$ cat src/rtl/ase_pkg.sv
// Shared CCI-P/ASE types and constants used by the read scheduler.
package ase_pkg;

  localparam int CCIP_ADDR_WIDTH  = 42;
  localparam int CCIP_DATA_WIDTH  = 512;
  localparam int CCIP_MDATA_WIDTH = 16;

  localparam logic [3:0] ASE_RDLINE_S = 4'h4;
  localparam logic [3:0] ASE_RDLINE_I = 4'h6;

  typedef enum logic [1:0] {
    VcVa  = 2'b00,
    VcVl0 = 2'b01,
    VcVh0 = 2'b10,
    VcVh1 = 2'b11
  } ccip_vc_e;

  typedef struct packed {
    logic [1:0]                 vc;
    logic                       sop;
    logic                       rsvd0;
    logic [1:0]                 len;
    logic [3:0]                 reqtype;
    logic [5:0]                 rsvd1;
    logic [CCIP_ADDR_WIDTH-1:0] addr;
    logic [15:0]                mdata;
  } TxHdr_t;

  typedef struct packed {
    logic [1:0]  vc_used;
    logic        rsvd1;
    logic        hitmiss;
    logic        format;
    logic        rsvd0;
    logic [1:0]  clnum;
    logic [3:0]  resptype;
    logic [15:0] mdata;
  } RxHdr_t;

endpackage

$ cat src/rtl/ccip_rd_scheduler_arb.sv
// Round-robin arbiter: pointer names the highest-priority requester and
// moves past the winner only when the grant is actually taken.
module ccip_rr_arbiter #(
  parameter int unsigned NUM_REQ = 4
) (
  input  logic               i_clk,
  input  logic               i_rst_n,
  input  logic [NUM_REQ-1:0] i_req,
  input  logic               i_advance,
  output logic [NUM_REQ-1:0] o_grant
);

  localparam int unsigned PtrW = $clog2(NUM_REQ);

  logic [PtrW-1:0] r_ptr;
  logic [PtrW-1:0] w_next_ptr;

  always_comb begin
    logic [PtrW:0]   sum;
    logic [PtrW-1:0] idx;
    logic            found;
    o_grant    = '0;
    w_next_ptr = r_ptr;
    found      = 1'b0;
    sum        = '0;
    idx        = '0;
    for (int k = 0; k < int'(NUM_REQ); k++) begin
      sum = {1'b0, r_ptr} + (PtrW+1)'(k);
      if (sum >= (PtrW+1)'(NUM_REQ)) sum = sum - (PtrW+1)'(NUM_REQ);
      idx = sum[PtrW-1:0];
      if (!found && i_req[idx]) begin
        found        = 1'b1;
        o_grant[idx] = 1'b1;
        w_next_ptr   = (idx == PtrW'(NUM_REQ - 1)) ? '0 : idx + 1'b1;
      end
    end
  end

  always_ff @(posedge i_clk or negedge i_rst_n) begin
    if (!i_rst_n) begin
      r_ptr <= '0;
    end else if (i_advance) begin
      r_ptr <= w_next_ptr;
    end
  end

endmodule

$ cat src/rtl/ccip_rd_scheduler.sv
// Shares the C0 Tx read channel among NUM_REQ requesters, allocates mdata
// tags from a free pool and steers C0 Rx responses back to their owner.
module ccip_rd_scheduler
  import ase_pkg::*;
#(
  parameter int unsigned NUM_REQ   = 4,
  parameter int unsigned TAG_WIDTH = 6
) (
  input  logic                                    clk,
  input  logic                                    SoftReset_n,
  input  logic [1:0]                              cfg_vc,
  input  logic [NUM_REQ-1:0]                      req_valid,
  input  logic [NUM_REQ-1:0][CCIP_ADDR_WIDTH-1:0] req_addr,
  input  logic [NUM_REQ-1:0]                      req_inval,
  output logic [NUM_REQ-1:0]                      req_ready,
  output TxHdr_t                                  C0TxHdr,
  output logic                                    C0TxRdValid,
  input  logic                                    C0TxAlmFull,
  input  RxHdr_t                                  C0RxHdr,
  input  logic                                    C0RxRdValid,
  input  logic [CCIP_DATA_WIDTH-1:0]              C0RxData,
  output logic [NUM_REQ-1:0]                      rsp_valid,
  output logic [CCIP_DATA_WIDTH-1:0]              rsp_data,
  output logic [TAG_WIDTH:0]                      outstanding,
  output logic                                    err_spurious
);

  localparam int unsigned PoolSize = 2 ** TAG_WIDTH;
  localparam int unsigned IdxW     = $clog2(NUM_REQ);

  logic [PoolSize-1:0]        r_free;
  logic [IdxW-1:0]            r_owner [PoolSize];
  logic [TAG_WIDTH:0]         r_cnt;
  logic                       r_err;
  logic                       r_txv;
  TxHdr_t                     r_hdr;
  logic [NUM_REQ-1:0]         r_rspv;
  logic [CCIP_DATA_WIDTH-1:0] r_rspd;

  logic [NUM_REQ-1:0]   w_grant;
  logic                 w_issue;
  logic [TAG_WIDTH-1:0] w_alloc_tag;
  logic [IdxW-1:0]      w_gnt_idx;
  TxHdr_t               w_hdr;
  logic [TAG_WIDTH-1:0] w_rsp_tag;
  logic                 w_rsp_hit;
  logic                 w_spurious;
  logic [PoolSize-1:0]  w_alloc_mask;
  logic [PoolSize-1:0]  w_rel_mask;
  logic                 w_unused;

  assign w_issue = (|req_valid) && (|r_free) && !C0TxAlmFull;

  ccip_rr_arbiter #(
    .NUM_REQ (NUM_REQ)
  ) u_arb (
    .i_clk     (clk),
    .i_rst_n   (SoftReset_n),
    .i_req     (req_valid),
    .i_advance (w_issue),
    .o_grant   (w_grant)
  );

  assign req_ready = w_issue ? w_grant : '0;

  always_comb begin
    w_alloc_tag = '0;
    for (int i = int'(PoolSize) - 1; i >= 0; i--) begin
      if (r_free[i]) w_alloc_tag = TAG_WIDTH'(i);
    end
  end

  always_comb begin
    w_gnt_idx = '0;
    for (int i = 0; i < int'(NUM_REQ); i++) begin
      if (w_grant[i]) w_gnt_idx = IdxW'(i);
    end
  end

  always_comb begin
    w_hdr         = '0;
    w_hdr.vc      = cfg_vc;
    w_hdr.reqtype = req_inval[w_gnt_idx] ? ASE_RDLINE_I : ASE_RDLINE_S;
    w_hdr.addr    = req_addr[w_gnt_idx];
    w_hdr.mdata   = CCIP_MDATA_WIDTH'(w_alloc_tag);
  end

  assign w_rsp_tag  = C0RxHdr.mdata[TAG_WIDTH-1:0];
  assign w_rsp_hit  = C0RxRdValid && !r_free[w_rsp_tag];
  assign w_spurious = C0RxRdValid && r_free[w_rsp_tag];

  // Allocated tag is free and a hit tag is busy, so the two masks never overlap.
  assign w_alloc_mask = w_issue ? (PoolSize'(1) << w_alloc_tag) : '0;
  assign w_rel_mask   = w_rsp_hit ? (PoolSize'(1) << w_rsp_tag) : '0;

  always_ff @(posedge clk or negedge SoftReset_n) begin
    if (!SoftReset_n) begin
      r_free <= '1;
      r_cnt  <= '0;
      r_err  <= 1'b0;
      r_txv  <= 1'b0;
      r_hdr  <= '0;
      r_rspv <= '0;
      r_rspd <= '0;
      for (int i = 0; i < int'(PoolSize); i++) r_owner[i] <= '0;
    end else begin
      r_free <= (r_free & ~w_alloc_mask) | w_rel_mask;
      r_txv  <= w_issue;
      if (w_issue) begin
        r_owner[w_alloc_tag] <= w_gnt_idx;
        r_hdr                <= w_hdr;
      end
      r_rspv <= w_rsp_hit ? (NUM_REQ'(1) << r_owner[w_rsp_tag]) : '0;
      if (w_rsp_hit) r_rspd <= C0RxData;
      if (w_spurious) r_err <= 1'b1;
      r_cnt <= r_cnt + (TAG_WIDTH+1)'(w_issue) - (TAG_WIDTH+1)'(w_rsp_hit);
    end
  end

  assign C0TxRdValid  = r_txv;
  assign C0TxHdr      = r_hdr;
  assign rsp_valid    = r_rspv;
  assign rsp_data     = r_rspd;
  assign outstanding  = r_cnt;
  assign err_spurious = r_err;

  assign w_unused = ^C0RxHdr;

endmodule

$ cat config.mk
export PLATFORM = asap7
export DESIGN_NAME = ccip_rd_scheduler
export DESIGN_NICKNAME = d
export VERILOG_FILES = /design/src/rtl/ase_pkg.sv /design/src/rtl/ccip_rd_scheduler_arb.sv /design/src/rtl/ccip_rd_scheduler.sv
export SDC_FILE = /design/constraint.sdc
export NUM_CORES = 2
export LEC_CHECK = 0
export BUFFER_PORTS_ARGS = -buffer_cell BUFx2_ASAP7_75t_R
export CORE_AREA = 2.5 2.5 42.6 42.8
export CORNER = BC
export CTS_CLUSTER_DIAMETER = 10
export DETAILED_ROUTE_END_ITERATION = 8
export DIE_AREA = 0 0 45.1 45.3
export HOLD_SLACK_MARGIN = 12.0
export MAX_ROUTING_LAYER = M5
export PLACE_DENSITY = 0.65
export SYNTH_ARGS = -nofsm -noshare
export SYNTH_HDL_FRONTEND = slang
export SYNTH_SLANG_ARGS = --single-unit
$ cat constraint.sdc
# times in ps, capacitances in fF
create_clock -name clk -period 456 [get_ports clk]
set_clock_uncertainty 20 [all_clocks]
set_input_delay 68.4 -clock clk [delete_from_list [all_inputs] [get_ports clk]]
set_output_delay 68.4 -clock clk [all_outputs]
set_load 10 [all_outputs]
* Word level (Yosys, flattened, before mapping) *
Cells that the tools add are included.

storage, ports and cells
  flip-flop bits (word level) = 773
  latch bits = 0
  bits in writable memories = 0
  bits in read-only memories = 0
  bits of input ports = 722
  output and inout bits = 603
  logic and storage cells = 260
  memories = 0

operators by class
  add/subtract/negate cells = 13
  multiply operators = 0
  div/mod/pow operators = 0
  $lt $le $gt $ge = 17
  eq/ne operators = 4
  shift operators = 3
  muxes and demuxes = 119
  bitwise logic cells = 8
  reduce and logical (&&, ||, !) cells = 21

operator list
  kind                                                                          count
  6-bit two-way mux                                                             64
  128-bit bitwise mux                                                           1
  64-bit two-way mux                                                            2
  1-bit by 6-bit left shift with 64-bit output, first input constant            2
  42-bit binary-select mux with 2-bit select                                    1
  64-bit AND                                                                    1
  64-bit inverter                                                               1
  64-bit OR                                                                     1
  64-bit OR reduction                                                           1
  42-bit two-way mux                                                            1
  2-bit two-way mux                                                             18
  4-bit two-way mux                                                             6
  2-bit by 3-bit less-than comparator with 1-bit output, second input constant  5
  7-bit greater-or-equal comparator, second input constant                      2
  1-bit two-way mux                                                             14
  6-bit inverter with 7-bit output                                              2
  2-bit binary-select mux with 6-bit select                                     1
  2-bit demux with 6-bit select                                                 1
  1-bit logical AND                                                             12
  4-bit OR                                                                      3
  1-bit binary-select mux with 2-bit select                                     5
  3-bit greater-or-equal comparator, second input constant                      3
  2-bit by 1-bit adder with 2-bit output, second input constant                 4
  1-bit demux with 2-bit select                                                 4
  16 further kinds                                                              30

* Depth between registers and ports, before layout *
  depth in word-level cells = 70
  depth in mapped cells = 18
  depth with buffers taken out = 17

* By module *
From an unflattened synthesis, not the netlist that was laid out.

second synthesis, totals
  cells, all modules = 4043
  area, all modules = 561.243 µm²

modules (own cells, without submodules)
  module             instances  cells an instance  area each (µm²)  sequential area each (µm²)
  ccip_rd_scheduler  1          3989               555.542          291.513
  ccip_rr_arbiter    1          54                 5.701            0.758

* Least setup slack after synthesis *
No wires, ideal clock.

  kind = input to register
  start = input C0RxHdr[1] (netlist bit)
  end = register r_cnt[5] (netlist: outstanding[5])
  library setup time = 14.7 ps
  data arrival time = 402.1 ps
  required time = 421.3 ps
  slack = 19.2 ps
  stages = 17
  buffers on the path = 3
  cells stage by stage = BUFx3 NAND2x1 BUFx3 BUFx2 OA211x2 OR3x1 AO21x1 AOI21x1 AOI21x1 AND2x4 XNOR2x2 NOR2x1 FAx1 FAx1 AND2x2 AO32x1 XNOR2x2

on the way
  longest elaborated chain between the ends = 5

ends and longest elaborated chain
  what                                         line                      text
  start: declaration                           ccip_rd_scheduler.sv:19   input RxHdr_t C0RxHdr,
  1-bit binary-select mux with 6-bit select    ccip_rd_scheduler.sv:89   assign w_rsp_hit = C0RxRdValid && !r_free[w_rsp_tag];
  1-bit two-way mux (implied by the code)      ccip_rd_scheduler.sv:89
  1-bit zero test                              ccip_rd_scheduler.sv:89
  1-bit logical AND                            ccip_rd_scheduler.sv:89
  7-bit by 1-bit subtractor with 7-bit output  ccip_rd_scheduler.sv:116  r_cnt <= r_cnt + (TAG_WIDTH+1)'(w_issue) - (TAG_WIDTH+1)'(w_rsp_hit);
  end signal: assignment                       ccip_rd_scheduler.sv:116
  end: declaration                             ccip_rd_scheduler.sv:33   logic [TAG_WIDTH:0] r_cnt;

Every way passes these cells. The select of a mux whose other input is x is not followed.
A chain may end at the register's enable or synchronous reset.

* Worst setup path after layout *
  start = register r_free[44]
  end = output req_ready[2]

on the way
  longest elaborated chain between the ends = 4

ends and longest elaborated chain
  what                            line                      text
  start: declaration              ccip_rd_scheduler.sv:31   logic [PoolSize-1:0] r_free;
  start signal: assignment        ccip_rd_scheduler.sv:107  r_free <= (r_free & ~w_alloc_mask) | w_rel_mask;
  64-bit OR reduction             ccip_rd_scheduler.sv:52   assign w_issue = (|req_valid) && (|r_free) && !C0TxAlmFull;
  1-bit logical AND (2 in a row)  ccip_rd_scheduler.sv:52
  4-bit two-way mux               ccip_rd_scheduler.sv:64   assign req_ready = w_issue ? w_grant : '0;
  end: declaration                ccip_rd_scheduler.sv:15   output logic [NUM_REQ-1:0] req_ready,

Every way passes these cells.

==> run summary <==
======================================================================================
Result of the run ....................................................... finished, final reports clean
Routed M3 length ........................................................ 11200 microns
Number of port buffers ..................................................         1280
Iteration-0 DRC count of the detailed router ............................         1606
Power Density ........................................................... 13300 mW/mm^2
Via density per instance ................................................         7.24
Clock slew at the register clock pins of the worst setup and hold paths .        13 ps
R2R cell count ..........................................................           13
Number of global-route vias before repair ...............................        47400
Die extent in y ......................................................... 45.3 microns
Min-Delay Startpoint .................................................... err_spurious
Antenna Diode Count .....................................................            0
Final core area utilization .............................................        51.8%
Yosys warning total .....................................................            1
Critical path arrival ...................................................       362 ps
CP max-delay cell .......................................................  DFFASRHQNx1
Post-route non-filler standard cell count ...............................         7884
Highest Clock Rate ......................................................     2220 MHz
Sequence of cells on the critical path .................................. AND4x1 -> AND2x2 -> AND2x2 -> INVx1 -> OA21x2 -> NOR2x2 -> INVx2 -> BUFx10 -> AND2x4 -> BUFx6f
Layout Nets .............................................................         8198
Avg Inst Size Synth .....................................................  0.141 sq um
Overall via count from detail_route .....................................        57067
Slew headroom ...........................................................        6.46%
Startpoint of the worst register-to-register path .......................   r_free[29]
Total length of routed M4 wires ......................................... 5100 microns
Site row count ..........................................................          148
Final worst path period share ...........................................        98.8%
Worst Hold Path EP ...................................................... err_spurious
Slew of the pin with the lowest slew margin .............................       299 ps
Area growth from synthesis to final layout ..............................        48.4%
Level count of the clock H-tree .........................................            2
FF-to-FF End ............................................................ rsp_data[398]
Hold Path Depth .........................................................            1
First-pass GRT wire length .............................................. 34200 microns
Boundary Pins ...........................................................         1325
CP endpoint kind ........................................................ primary output
Async S/R FF share, synth ...............................................         100%
Final estimated routing congestion in global placement ..................        0.764
M2 Wirelength ........................................................... 6910 microns
Max layer used ..........................................................           M5
DP HPWL ................................................................. 19000 microns
Number of iterations in the first detailed-routing pass .................            5
Class of the most critical setup path ................................... register to primary output
CTS Sinks ...............................................................          771
Fraction of layout cells with a size suffix above 1 .....................        46.9%
Cell variety after synth ................................................           40
Area of the die ......................................................... 0.00204 sq mm
Number of clock buffers inserted by TritonCTS ...........................           48
Number of slew-limit violations in the final report .....................            0
Sequential share of the synthesized area ................................        52.4%
Total non-filler cell area in the finished layout .......................    829 sq um
Number of instances in the synthesized netlist ..........................         3956
Final Hold Violating Endpoints ..........................................            0
Remaining global-route overflow .........................................            0
Final setup violating endpoints .........................................            0
Max IR drop VDD .........................................................      8750 uV
Effective utilization at floorplan ......................................        34.9%
Maximum number of pins on one net before global-route repair ............          129
X dimension of the die .................................................. 45.1 microns
Slack of the worst reg-to-reg path ......................................         9 ps
Std-Cell Core Area ...................................................... 0.00160 sq mm
Crit-path max cell delay ................................................        52 ps
CTS root buf ............................................................        BUFx8
Overall routing resource usage ..........................................        18.1%
CTS tree ................................................................         done
Drt drc .................................................................            0
Launching element type of the critical path .............................     register
Data required time of the worst path ....................................       368 ps
Power Total .............................................................     11000 uW
Netlist Area Pre-Place ..................................................    558 sq um
Leakage power figure ....................................................     0.428 uW
Class of the tightest hold or removal check ............................. register to register
Primary FF master, synth ................................................  DFFASRHQNx1
Total placed cells including tap cells ..................................         6180
Largest fanout of any net on the critical path ..........................           54
Number of synthesized register bits .....................................          771
Avg WL per Cell ......................................................... 3.21 microns
Final WL ................................................................ 25300 microns
Number of buffers on the longest clock path .............................            3
Post-route antenna net violation count ..................................            0
Final worst path period need ............................................       451 ps
Most Frequent Cell on Critical Path .....................................       AND2x2
Later-pin clock latency in the skew report ..............................        82 ps
Placed Instance Area ....................................................    685 sq um
Number of max-cap violations ............................................            0
======================================================================================
## cell families (layout without fill, tap and decap cells)
group,count (synthesis),in the layout,share of synthesized area [%]
AOI/OAI and AO/OA,1223,1223,22.2
adders and majority gates,2,2,0.0731
buffers and inverters,981,3747,9.72
xor gates and xnor gates,8,8,0.230
and+or+nand+nor,969,969,15.4
DFF,771,771,52.4
other,2,793,0.0157
## through the flow
stage	hold WS (ps)	setup slack (ps)	TNS, ps
2_1_floorplan	15.9	19.2	0
3_3_place_gp	17.1	-1.47	-1.47
3_5_place_dp	18.0	-1.70	-1.70
4_1_cts	-13.8	1.65	0
5_1_grt	12.4	-0.302	-0.302
6_report	17.8	5.44	0
## cell usage after synthesis (13+ instances only)
| cell type | instances | share of area (%) |
|---|---|---|
| NAND2x1 | 89 | 1.4 |
| AOI21x1 | 139 | 2.9 |
| OA211x2 | 104 | 2.2 |
| BUFx2 | 315 | 4.1 |
| AO21x1 | 727 | 11 |
| OR3x1 | 42 | 0.66 |
| OAI21x1 | 77 | 1.6 |
| OA22x2 | 78 | 2.0 |
| OAI22x1 | 14 | 0.37 |
| NOR2x1 | 17 | 0.27 |
| AND4x1 | 21 | 0.38 |
| DFFASRHQNx1 | 771 | 52 |
| BUFx6f | 13 | 0.34 |
| OA21x2 | 61 | 1.1 |
| AND2x2 | 124 | 1.9 |
| AND3x1 | 648 | 10 |
| INVx1 | 636 | 5.0 |
## timing repair
item                       in CTS  in global routing
hold buffers                 1257                303
gates resized for setup         3                 20
setup buffers                   7                 48
pin swaps                       1                 13
hold endpoints to repair      617                147
setup endpoints to repair       4                  4
## state kept, by name, indices dropped and copies added (netlist names)
name,cells
rsp_data,512
r_owner,128
r_free,64
C0TxHdr,52
outstanding,7
rsp_valid,4
u_arb.r_ptr,2
C0TxRdValid,1
err_spurious,1
## power breakdown
group,leakage (uW),switching [uW],internal [uW]
logic,0.316,3800,1870
clock network,0.0209,1070,1180
registers,0.0910,226,2880
total,0.428,5100,5930
## worst max-delay path, delay by kind of cell (launching register included)
kind / cells / cell delay, ps
simple gates: 5 / 112
flops: 1 / 52
buf+inv: 4 / 50
compound gates: 1 / 22
## layout by cell type, fill, tap and decap left out, types with 5 or more instances in the layout
cell,count
AND2x2,123
AND3x1,644
AND3x4,8
AND4x1,20
AO21x1,727
AO32x1,7
AOI21x1,139
BUFx12,7
BUFx16f,45
BUFx2,2838
BUFx3,141
BUFx6f,40
BUFx8,12
DFFASRHQNx1,771
INVx1,634
INVx3,5
INVx5,5
NAND2x1,87
NOR2x1,16
OA211x2,104
OA21x2,61
OA222x2,5
OA22x2,78
OAI21x1,77
OAI22x1,14
OR2x2,12
OR3x1,42
TIEHIx1,771
TIELOx1,22
XNOR2x2,8
## routing by layer
metal	vias up	GRT usage, %
M1	19379	-
M2	30346	26.7
M3	6235	26.6
M4	1107	9.89
M5	0	5.83
M6	0	-
M7	-	-
## layout make-up
class / count / area, sq um
fill: 7422 / 770
sequential: 771 / 292
timing repair buffer: 3021 / 226
clock inverter: 23 / 5.69
tie: 793 / 34.7
clock buffer: 66 / 18.1
multi-input combinational: 2202 / 213
tap: 371 / 10.8
inverter: 637 / 27.9
## worst max-delay path by stage
stage,cells after the start,slack [ps],from,to
after floorplan,17,19,C0RxHdr[1],outstanding[5]
after global placement,19,-1,C0RxHdr[0],outstanding[5]
after detailed placement,19,-2,C0RxHdr[0],outstanding[5]
after CTS,9,2,r_free[61],req_ready[1]
after global routing,9,-0.3,r_free[63],req_ready[0]
final,10,5,r_free[44],req_ready[2]
(Power assumes the default switching activity.)
